### config.mk
export PLATFORM = asap7
export DESIGN_NAME = router_ingress
export DESIGN_NICKNAME = d
export VERILOG_FILES = /design/src/rtl/router_ingress.sv
export SDC_FILE = /design/constraint.sdc
export NUM_CORES = 1
export LEC_CHECK = 0
export ABC_AREA = 1
export ABC_CLOCK_PERIOD_IN_PS = 540
export BUFFER_PORTS_ARGS = -buffer_cell BUFx4_ASAP7_75t_R
export CAP_MARGIN = 25
export CORE_MARGIN = 1
export CORE_UTILIZATION = 40
export CORNER = BC
export CTS_CLUSTER_DIAMETER = 30
export DETAILED_ROUTE_END_ITERATION = 12
export GPL_TIMING_DRIVEN = 1
export PLACE_DENSITY = 0.64
export SLEW_MARGIN = 20
export SYNTH_ARGS = -nofsm -noshare
export SYNTH_HDL_FRONTEND = slang
export SYNTH_SLANG_ARGS = --single-unit
### constraint.sdc
# times in ps, capacitances in fF
create_clock -name clk -period 540 [get_ports clk]
set_clock_uncertainty 10 [all_clocks]
set_input_delay 27 -clock clk [delete_from_list [all_inputs] [get_ports clk]]
set_output_delay 27 -clock clk [all_outputs]
set_load 1 [all_outputs]
### src/rtl/router_ingress.sv
`default_nettype none
// router_ingress: DEPTH-entry packet FIFO feeding an IDLE/DECODE/ROUTE/STORE router handshake FSM.
// Optional macro ROUTER_INGRESS_TYPE_FILTER_EN drops type==2'b11 packets and counts them on filt_count_o.
// Revision: 1.0
module router_ingress #(
  parameter int DEPTH   = 4,
  parameter int TIMEOUT = 15
) (
  input  logic                   clk,
  input  logic                   rst_n,
  input  logic                   in_valid_i,
  input  logic [12:0]            in_packet_i,
  output logic                   in_ready_o,
  output logic [12:0]            packet_o,
  output logic                   decode_o,
  output logic                   routing_o,
  output logic                   buffer_enable_o,
  input  logic                   router_ack_i,
  input  logic                   router_available_i,
  output logic [$clog2(DEPTH):0] fifo_count_o,
`ifdef ROUTER_INGRESS_TYPE_FILTER_EN
  output logic [7:0]             filt_count_o,
`endif
  output logic                   err_timeout_o
);

  localparam int AW = $clog2(DEPTH);
  localparam int CW = AW + 1;
  localparam int TW = (TIMEOUT > 1) ? $clog2(TIMEOUT) : 1;
  localparam logic [CW-1:0] FULL_CNT     = CW'(DEPTH);
  localparam logic [TW-1:0] WAIT_LAST    = TW'(TIMEOUT - 1);

  typedef enum logic [1:0] {
    IDLE   = 2'd0,
    DECODE = 2'd1,
    ROUTE  = 2'd2,
    STORE  = 2'd3
  } state_t;

  state_t          state_q;
  logic [12:0]     mem_q [DEPTH];
  logic [AW-1:0]   wr_ptr_q;
  logic [AW-1:0]   rd_ptr_q;
  logic [CW-1:0]   count_q;
  logic [CW-1:0]   count_d;
  logic [TW-1:0]   wait_q;
  logic            decode_q;
  logic            routing_q;
  logic            buffer_q;
  logic            err_q;

  logic            w_accept;
  logic            w_push;
  logic            w_pop;
  logic            w_timeout;

  // Full is judged from the registered count, so a pop in the same cycle never frees a slot early.
  assign in_ready_o = (count_q < FULL_CNT);
  assign w_accept   = in_valid_i && in_ready_o;

`ifdef ROUTER_INGRESS_TYPE_FILTER_EN
  logic       w_drop;
  logic [7:0] filt_q;

  assign w_drop = w_accept && (in_packet_i[10:9] == 2'b11);
  assign w_push = w_accept && !w_drop;

  always_ff @(posedge clk or negedge rst_n) begin
    if (!rst_n) begin
      filt_q <= '0;
    end else if (w_drop && (filt_q != 8'hFF)) begin
      filt_q <= filt_q + 8'd1;
    end
  end

  assign filt_count_o = filt_q;
`else
  assign w_push = w_accept;
`endif

  // Ack at the final wait cycle still wins over the timeout.
  assign w_timeout = (state_q == ROUTE) && !router_ack_i && (wait_q == WAIT_LAST);
  assign w_pop     = (state_q == STORE) || w_timeout;

  always_comb begin
    count_d = count_q;
    if (w_push && !w_pop) begin
      count_d = count_q + CW'(1);
    end else if (!w_push && w_pop) begin
      count_d = count_q - CW'(1);
    end
  end

  always_ff @(posedge clk) begin
    if (w_push) begin
      mem_q[wr_ptr_q] <= in_packet_i;
    end
  end

  always_ff @(posedge clk or negedge rst_n) begin
    if (!rst_n) begin
      wr_ptr_q <= '0;
      rd_ptr_q <= '0;
      count_q  <= '0;
    end else begin
      if (w_push) begin
        wr_ptr_q <= wr_ptr_q + AW'(1);
      end
      if (w_pop) begin
        rd_ptr_q <= rd_ptr_q + AW'(1);
      end
      count_q <= count_d;
    end
  end

  always_ff @(posedge clk or negedge rst_n) begin
    if (!rst_n) begin
      state_q   <= IDLE;
      wait_q    <= '0;
      decode_q  <= 1'b0;
      routing_q <= 1'b0;
      buffer_q  <= 1'b0;
      err_q     <= 1'b0;
    end else begin
      decode_q  <= 1'b0;
      routing_q <= 1'b0;
      buffer_q  <= 1'b0;
      err_q     <= 1'b0;
      case (state_q)
        IDLE: begin
          if ((count_q != '0) && router_available_i) begin
            state_q  <= DECODE;
            decode_q <= 1'b1;
          end
        end
        DECODE: begin
          state_q   <= ROUTE;
          routing_q <= 1'b1;
          wait_q    <= '0;
        end
        ROUTE: begin
          if (router_ack_i) begin
            state_q  <= STORE;
            buffer_q <= 1'b1;
          end else if (w_timeout) begin
            state_q <= IDLE;
            err_q   <= 1'b1;
          end else begin
            wait_q    <= wait_q + TW'(1);
            routing_q <= 1'b1;
          end
        end
        STORE: begin
          state_q <= IDLE;
        end
        default: begin
          state_q <= IDLE;
        end
      endcase
    end
  end

  assign packet_o        = (count_q != '0) ? mem_q[rd_ptr_q] : 13'd0;
  assign fifo_count_o    = count_q;
  assign decode_o        = decode_q;
  assign routing_o       = routing_q;
  assign buffer_enable_o = buffer_q;
  assign err_timeout_o   = err_q;

endmodule
`default_nettype wire

==> results.md, run 1 <==
* Status: finished clean
* Max-cap violations at 0
* Largest net degree at the start of global routing at 29
* H-tree Lvls at 3
* Crit end category: output port
* Number of global-route vias before repair at 2,861
* Post-route DRC violation count at 0
* Setup slack after layout at 166 ps
* CTS Buf Count at 9
* Fin. max-slew vios at 0
* Minimum clock period at 374 ps
* PostCTS Resize Cnt at 0
* R2r setup slk at 318 ps
* Finished Layout Cells at 483
* Worst slew pin tran at 186 ps
* Proportion of layout cells with a drive suffix above 1 at 36.0%
* Wirelength per Cell at 1.65 um
* WP data arrival at 337 ps
* HPWL after DPL at 512 um
* Pwr Density at 20,000 mW/mm^2
* Final core utilization at 48.5%
* M3 Wirelength at 366 um
* Synth warn at 1
* Final instance area at 54.9 um^2
* Power consumption at 1.10 mW
* Rel. slew slack at 41.8%
* RePlAce Congestion at 0.524
* Nets@finish at 419
* Via count at 3,045
* Die ar. at 164 um^2
* Core ar. at 113 um^2
* DRT iter0 DRCs at 23
* Final Hold Viols at 0
* Vias/cell at 6.30
* RSZ-0062 raised after global routing: no
* Global-route wire length before repair at 1340 um
* Worst skew pair latency at 46 ps
* Starting Density at 41.3%
* Hold WC Path Type: input port to flip-flop
* Fmax at 2.67 GHz
* Startpoint types: flip-flop
* Worst Path Max Fanout at 28
* Fill cells at 566
* Pleak at 29.7 nW
* Pre-CTS WS at 219 ps
* Area grow syn2layout at 17.6%
* CTS Sinks at 69
* Top Layer Used: M5
* Worst Setup Path Type: flip-flop to output port
* WL final at 795 um
* Drt first pass iters at 3
* Boundary Pins at 39
* Hold_ws at 1.81 ps
* Root buffer selected by CTS: BUFx4
* Worst-path clk slew at 17 ps
* Diodes inserted at 0
* Post-synthesis sequential area ratio at 46.3%
* DP Cell Count at 448
* Worst EP required at 503 ps
* # setup viols final at 0
* WL M4 at 63 um
* TNS Setup at 0 ps
* Buffers on Ports at 38
* Overflow after GRT at 0
* Mapped Cells at 335
* Die Width at 12.8 um
* Post-DP Area at 51.9 um^2
* Max clock buf depth at 2
* Row Count at 39
* Mapped Area at 46.7 um^2
* Die height at 12.8 um
* Worst IR Drop VDD at 6.57 mV
* Postcts setup bufs at 0
* Antenna-violating nets left at 0
* CTS tree: done
* Netlist cell types at 30
* Total GRT Usage at 6.25%
* Seq cells post-synth at 69
* M2 WL at 342 um
* Tcrit/Tclk final at 69.2%
* Synth Area per Inst at 0.139 um^2
==> cells in the final DEF, fill, tap and decap left out, types with 4 or more instances in the layout <==
cell	Yosys	layout
AO21x1	55	55
NAND2x1	62	62
TIEHIx1	1	17
NOR2x1	8	8
DFFHQNx1	52	52
BUFx4	0	47
BUFx4f	2	4
OAI21x1	6	6
AOI21x1	14	14
NAND2x2	5	5
OA21x2	52	52
XOR2x2	4	4
DFFASRHQNx1	17	17
INVx1	18	18
BUFx2	10	20
==> layer usage <==
layer	vias to the layer above	GRT usage, %
M4	27	2.40
M3	120	11.4
M2	1681	14.9
M6	0	0
M5	0	2.11
M1	1217	-
M7	-	0
==> repair_timing <==
action	in CTS	in global routing
endpoints found under the hold margin	72	0
setup endpoints to repair	0	0
hold buffers	19	0
==> worst max-delay path, cell delays in order, from the launching register on <==
cell and delay [ps]:
DFFASRHQNx1 106, INVx1 94, AO21x1 36, AO21x1 18, AOI21x1 9, BUFx4 23
==> path summary, 6_finish.rpt <==
path	from	end	depth (start not counted)
worst max-delay path	rd_ptr_q[1]	packet_o[10]	5
worst min-delay path	in_valid_i	fifo_count_o[2]	4
worst max register to register	state_q[0]	fifo_count_o[2]	8
worst min register to register	fifo_count_o[0]	fifo_count_o[0]	1
max in group asynchronous	rst_n	wait_q[0]	3
min in group asynchronous	rst_n	fifo_count_o[2]	3
==> where the power goes <==
group	switching, mW	leakage (nW)	total, mW	internal [mW]
combinational	0.219	19.3	0.534	0.315
clock	0.0701	1.21	0.132	0.0622
sequential	0.0897	9.26	0.431	0.341
total	0.379	29.7	1.10	0.718
==> final cells by class <==
class	instances	area, um^2	area share (%)
clock buffers	14	1.46	2.65
clock inverters	2	0.175	0.319
inverters	21	1.02	1.86
multi-input cells	225	22.4	40.7
flip-flops and latches	69	21.6	39.3
well taps	78	2.27	4.14
tie cells	17	0.744	1.35
repair buffers	57	5.26	9.58
==> state kept, by name, summed over array words and instances, names as in the netlist <==
register	flops
err_timeout_o	1
decode_o	1
rd_ptr_q	2
mem_q	52
state_q	2
wait_q	4
fifo_count_o	3
routing_o	1
wr_ptr_q	2
buffer_enable_o	1
==> cells by family (layout without fill, tap and decap cells) <==
| kind of cell | after synthesis | after routing | synth area share, % |
|---|---|---|---|
| xor gates and xnor gates | 7 | 7 | 2.44 |
| and+or+nand+nor | 87 | 87 | 17.5 |
| AOI/OAI and AO/OA | 130 | 130 | 27.5 |
| buffers and inverters | 40 | 94 | 5.68 |
| DFF | 69 | 69 | 46.3 |
| other | 1 | 17 | 0.0937 |
| adders and majority gates | 1 | 1 | 0.437 |
==> cells in the mapped netlist (all sizes together) <==
cell type / count / share of area (%)
INV: 21 / 2.2
DFFASRHQN: 17 / 14
XOR2: 5 / 1.7
AO21: 55 / 10
AOI21: 14 / 3.5
FA: 1 / 0.44
TIEHI: 1 / 0.094
BUF: 19 / 3.5
NAND3: 1 / 0.34
NOR2: 11 / 2.4
OR4: 2 / 0.44
XNOR2: 2 / 0.69
AOI22: 1 / 0.31
OAI22: 1 / 0.31
AND2: 2 / 0.37
OA21: 52 / 11
NAND2: 67 / 13
AND3: 3 / 0.56
OA211: 1 / 0.25
OAI21: 6 / 1.5
OR2: 1 / 0.19
DFFHQN: 52 / 32
(Power assumes the default switching activity.)
==> run 2, diff against run 1 <==
ABC_CLOCK_PERIOD_IN_PS = 350   (was 540)
clock period = 350 ps   (was 540 ps; I/O delays follow)
==> results.md, run 2 (synthesized netlist as in run 1, its figures left out) <==
* Status: finished clean
* Crit path cell chain: INVx1, AO21x1, AO21x1, AOI21x1, BUFx4
* Hold WC Path Type: input port to flip-flop
* Die ar. at 164 um^2
* Largest net degree at the start of global routing at 28
* Worst-path clk slew at 15 ps
* PostCTS Resize Cnt at 0
* CTS Buf Count at 9
* Nets@finish at 437
* Proportion of layout cells with a drive suffix above 1 at 38.8%
* Buffers on Ports at 38
* Starting Density at 41.3%
* WP data arrival at 258 ps
* Worst Setup Path Type: flip-flop to output port
* DRT iter0 DRCs at 51
* Setup slack after layout at 64.7 ps
* Number of global-route vias before repair at 3,082
* Fmax at 3.51 GHz
* Core ar. at 113 um^2
* Row Count at 39
* Worst skew pair latency at 46 ps
* Hold_buf cts at 36
* Tcrit/Tclk final at 81.5%
* Via count at 3,101
* Worst Path Max Fanout at 15
* Number of flip-flops in the largest register at 52
* Crit end category: output port
* Worst EP required at 323 ps
* Crit-path max cell delay at 75 ps
* Final core utilization at 49.9%
* Final Hold Viols at 0
* Reg with most FFs: mem_q
* Diodes inserted at 0
* Max clock buf depth at 2
* Post-route DRC violation count at 0
* Postcts setup bufs at 0
* Worst slew pin tran at 181 ps
* HPWL after DPL at 512 um
* Total GRT Usage at 6.49%
* CTS Sinks at 69
* Pwr Density at 30,500 mW/mm^2
* CTS tree: done
* Die height at 12.8 um
* Boundary Pins at 39
* Wirelength per Cell at 1.60 um
* Crit-path slowest cell: DFFASRHQNx1
* Die Width at 12.8 um
* Rel. slew slack at 43.5%
* Fin. max-slew vios at 0
* TNS Setup at 0 ps
* Drt first pass iters at 3
* CP dominant cell by count: AO21x1
* Pleak at 30.8 nW
* Overflow after GRT at 0
* Most common library cell in the layout ignoring fill and taps: NAND2x1
* RePlAce Congestion at 0.520
* Global-route wire length before repair at 1390 um
* Worst IR Drop VDD at 9.51 mV
* H-tree Lvls at 3
* Hold path depth at 5
* Minimum clock period at 285 ps
* RSZ-0062 raised after global routing: no
* Area grow syn2layout at 21.0%
* R2r worst-path depth at 8
* Root buffer selected by CTS: BUFx4
* Max-cap violations at 0
* Most frequent cells in the layout: NAND2x1 (62), AO21x1 (55), OA21x2 (52), DFFHQNx1 (52), BUFx4 (47)
* Pre-CTS WS at 115 ps
* Antenna-violating nets left at 0
* Vias/cell at 6.19
* # setup viols final at 0
* Power consumption at 1.72 mW
* Fill cells at 586
* WL final at 800 um
* Startpoint types: flip-flop
-- run 2: changes by cell type in the layout (fill, tap and decap cells not counted), sizes merged --
cell	change
BUF	+18
-- run 2: per-layer routing --
layer  share of wire (%)  vias up  GRT usage (%)  routed length (um)
M1                     -     1253              -                   -
M2                    43     1714           14.7                 342
M3                    47      101           12.6                 379
M4                   6.4       33           1.94                  51
M5                   3.4        0           2.51                  27
M6                     0        0              0                   0
M7                     0        -              0                   0
-- run 2: area by class of cell --
cell class                 count  area, um^2  area share (%)
multi-input combinational    225        22.4            39.6
sequential                    69        21.6            38.3
timing repair buffer          75        6.59            11.7
tap                           78        2.27            4.03
clock buffer                  14        1.71            3.02
inverter                      21        1.02            1.81
tie                           17       0.744            1.32
clock inverter                 2       0.146           0.258
-- run 2: where the power goes --
group	switching, mW	leakage (nW)	internal [mW]
Clock	0.105	1.48	0.121
Combinational	0.360	20.1	0.492
Sequential	0.118	9.26	0.527
Total	0.583	30.8	1.14
-- run 2: critical path: cells and delay by family (launching register included) --
family                 cells  cell delay (ps)
AO/OA/AOI/OAI              3               53
flip-flops                 1               75
buffers and inverters      2               81
-- run 2: path summary, 6_finish.rpt --
kind	startpoint	end	slack, ps
worst max register to register	state_q[0]	fifo_count_o[2]	123
worst min register to register	fifo_count_o[0]	fifo_count_o[0]	34
min in group asynchronous	rst_n	buffer_enable_o	7
worst min-delay path	in_valid_i	fifo_count_o[2]	6
max in group asynchronous	rst_n	rd_ptr_q[0]	310
worst max-delay path	rd_ptr_q[0]	packet_o[10]	65
-- run 2: stage by stage --
step	hold WS [ps]	std cells	area, um^2
after global placement	16.9	449	52.0
after global routing	4.53	501	56.5
after floorplan	-9.40	351	47.4
after detailed placement	16.7	449	52.0
final	5.89	501	56.5
after CTS	4.54	501	56.5
==> run 3, diff against run 2 <==
ABC_AREA = 0   (was 1)
ABC_CLOCK_PERIOD_IN_PS = 290   (was 350)
clock period = 290 ps   (was 350 ps; I/O delays follow)
==> results.md, run 3 <==
* Die height at 12.9 um
* Crit-path max cell delay at 70 ps
* Most common library cell in the layout ignoring fill and taps: NOR2x1
* Worst IR Drop VDD at 9.47 mV
* RSZ-0062 raised after global routing: no
* Synth warn at 1
* HPWL after DPL at 527 um
* Buffers on Ports at 38
* Fin. max-slew vios at 0
* Wirelength per Cell at 1.53 um
* CTS Sinks at 69
* Crit end category: output port
* RePlAce Congestion at 0.520
* Core ar. at 118 um^2
* Number of global-route vias before repair at 3,036
* Clock power frac at 19.0%
* Fill cells at 629
* Hold WC Path Type: input port to asynchronous set/reset pin
* Multi-input logic area at 22.3 um^2
* Mapped Area at 47.9 um^2
* TNS Setup at 0 ps
* Finished Layout Cells at 533
* Total GRT Usage at 6.27%
* Reg area at 21.6 um^2
* Dominant cell by count in the synthesized netlist: NOR2x1
* WL final at 816 um
* DRT iter0 DRCs at 76
* Worst-path clk slew at 16 ps
* Antenna-violating nets left at 0
* Minimum clock period at 260 ps
* Die Width at 12.9 um
* Reg with most FFs: mem_q
* PostCTS Resize Cnt at 0
* Most frequent cells in the layout: NOR2x1 (54), AO21x1 (53), DFFHQNx1 (52)
* Proportion of layout cells with a drive suffix above 1 at 34.2%
* Largest net degree at the start of global routing at 35
* Synth Area per Inst at 0.131 um^2
* P_sw at 0.549 mW
* WP data arrival at 236 ps
* Switch share at 30.5%
* Worst Path Max Fanout at 15
* Max clock buf depth at 2
* Setup slack after layout at 29.7 ps
* DP Cell Count at 482
* Post-DP Area at 53.6 um^2
* Dominant cells by area after synthesis: DFFHQNx1 (32%), DFFASRHQNx1 (13%), NOR2x1 (9.9%)
* Worst skew pair latency at 46 ps
* Final Hold Viols at 0
* Synth area leader: DFFHQNx1
* Synth top area share at 31.6%
* Crit-path slowest cell: DFFASRHQNx1
* Starting Density at 40.7%
* Pleak at 34.6 nW
* Netlist cell types at 33
* Nets@finish at 467
* Hold_buf cts at 35
* Number of flip-flops in the largest register at 52
* Max-cap violations at 0
* Root buffer selected by CTS: BUFx4
* Post-route DRC violation count at 0
* Status: finished clean
* Postcts setup bufs at 0
* Synth cell count leaders: NOR2x1 (54), AO21x1 (53), DFFHQNx1 (52)
* Worst EP required at 266 ps
* Startpoint types: flip-flop
* # setup viols final at 0
* Vias/cell at 6.09
* Area grow syn2layout at 22.2%
* Tcrit/Tclk final at 89.8%
* Async SR Flop Fraction at 24.6%
* Overflow after GRT at 0
* Boundary Pins at 39
* Pre-CTS WS at 54.7 ps
* Crit path cell chain: INVx1, OR3x1, OA21x2, BUFx4
* Die ar. at 168 um^2
* Via count at 3,248
* Worst slew pin tran at 92.7 ps
* CTS tree: done
* Row Count at 40
* Post-synthesis sequential area ratio at 45.1%
* Fmax at 3.84 GHz
* Drt first pass iters at 3
* Synth Flop Type: DFFHQNx1
* Diodes inserted at 0
* Seq cells post-synth at 69
* Rel. slew slack at 71.0%
* Register share of total power at 38.4%
* Worst Setup Path Type: flip-flop to output port
* CTS Buf Count at 9
* Comb power frac at 42.6%
* Pwr Density at 30,700 mW/mm^2
* H-tree Lvls at 3
* Final instance area at 58.6 um^2
* Global-route wire length before repair at 1360 um
* Int Pwr at 1.25 mW
* Mapped Cells at 366
run 3: cell types whose count changed in the layout (fill, tap and decap cells not counted), moves of 6 or more:
cell	previous run	this run
AND4x1	0	6
AOI21x1	14	2
INVx1	18	45
NAND2x1	62	28
NOR2x1	8	54
OA211x2	1	27
OA21x2	52	16
run 3: logic make-up (layout without fill, tap and decap cells):
family          Yosys count  after routing  share of synthesized area, %
compound gates          107            107                          22.4
xor+xnor                  4              4                          1.37
fa+ha+maj                 1              1                         0.426
buf+inv                  71            142                          8.34
flops                    69             69                          45.1
other cells               1             17                        0.0913
simple gates            113            113                          22.3
run 3: path summary, 6_finish.rpt:
kind	startpoint	endpoint	slack, ps	cells past startpoint
worst max-delay path	fifo_count_o[2]	packet_o[6]	30	4
worst min-delay path	rst_n	state_q[0]	2	4
worst max register to register	state_q[0]	fifo_count_o[1]	50	6
worst min register to register	fifo_count_o[1]	fifo_count_o[1]	30	1
max in group asynchronous	rst_n	fifo_count_o[2]	254	4
min in group clk	in_packet_i[10]	mem_q[2][10]	3	4
run 3: worst max-delay path, delay by kind of cell (launching register included):
kind,cells,cell delay (ps)
buffers and inverters,2,34
and+or+nand+nor,1,52
AOI/OAI and AO/OA,1,27
DFF,1,70
run 3: power by group through the flow:
stage | sequential (mW) | combinational [mW] | clock (mW)
final | 0.691 | 0.766 | 0.343
after global routing | 0.701 | 0.807 | 0.358
after CTS | 0.692 | 0.771 | 0.347
after detailed placement | 0.706 | 0.756 | 0
after global placement | 0.704 | 0.753 | 0
after floorplan | 0.685 | 0.614 | 0
run 3: layer usage:
layer	track usage, %	wire length, um
M7	0	0
M6	0	0
M5	2.60	31
M4	1.82	46
M3	12.2	388
M2	14.2	349
run 3: area by class of cell:
type                       count  area share, %
clock buffer                  16           4.11
multi-input combinational    225           38.0
timing repair buffer          81           12.4
inverter                      45           3.36
tap                           80           3.98
sequential                    69           36.9
tie                           17           1.27
run 3: metrics by stage:
step	util, %	hold slack (ps)	power (mW)
after global placement	45.5	13.8	1.46
after floorplan	-	-12.4	1.30
after CTS	49.7	1.88	1.81
final	49.7	1.89	1.80
after detailed placement	45.5	13.7	1.46
after global routing	49.7	0.380	1.86
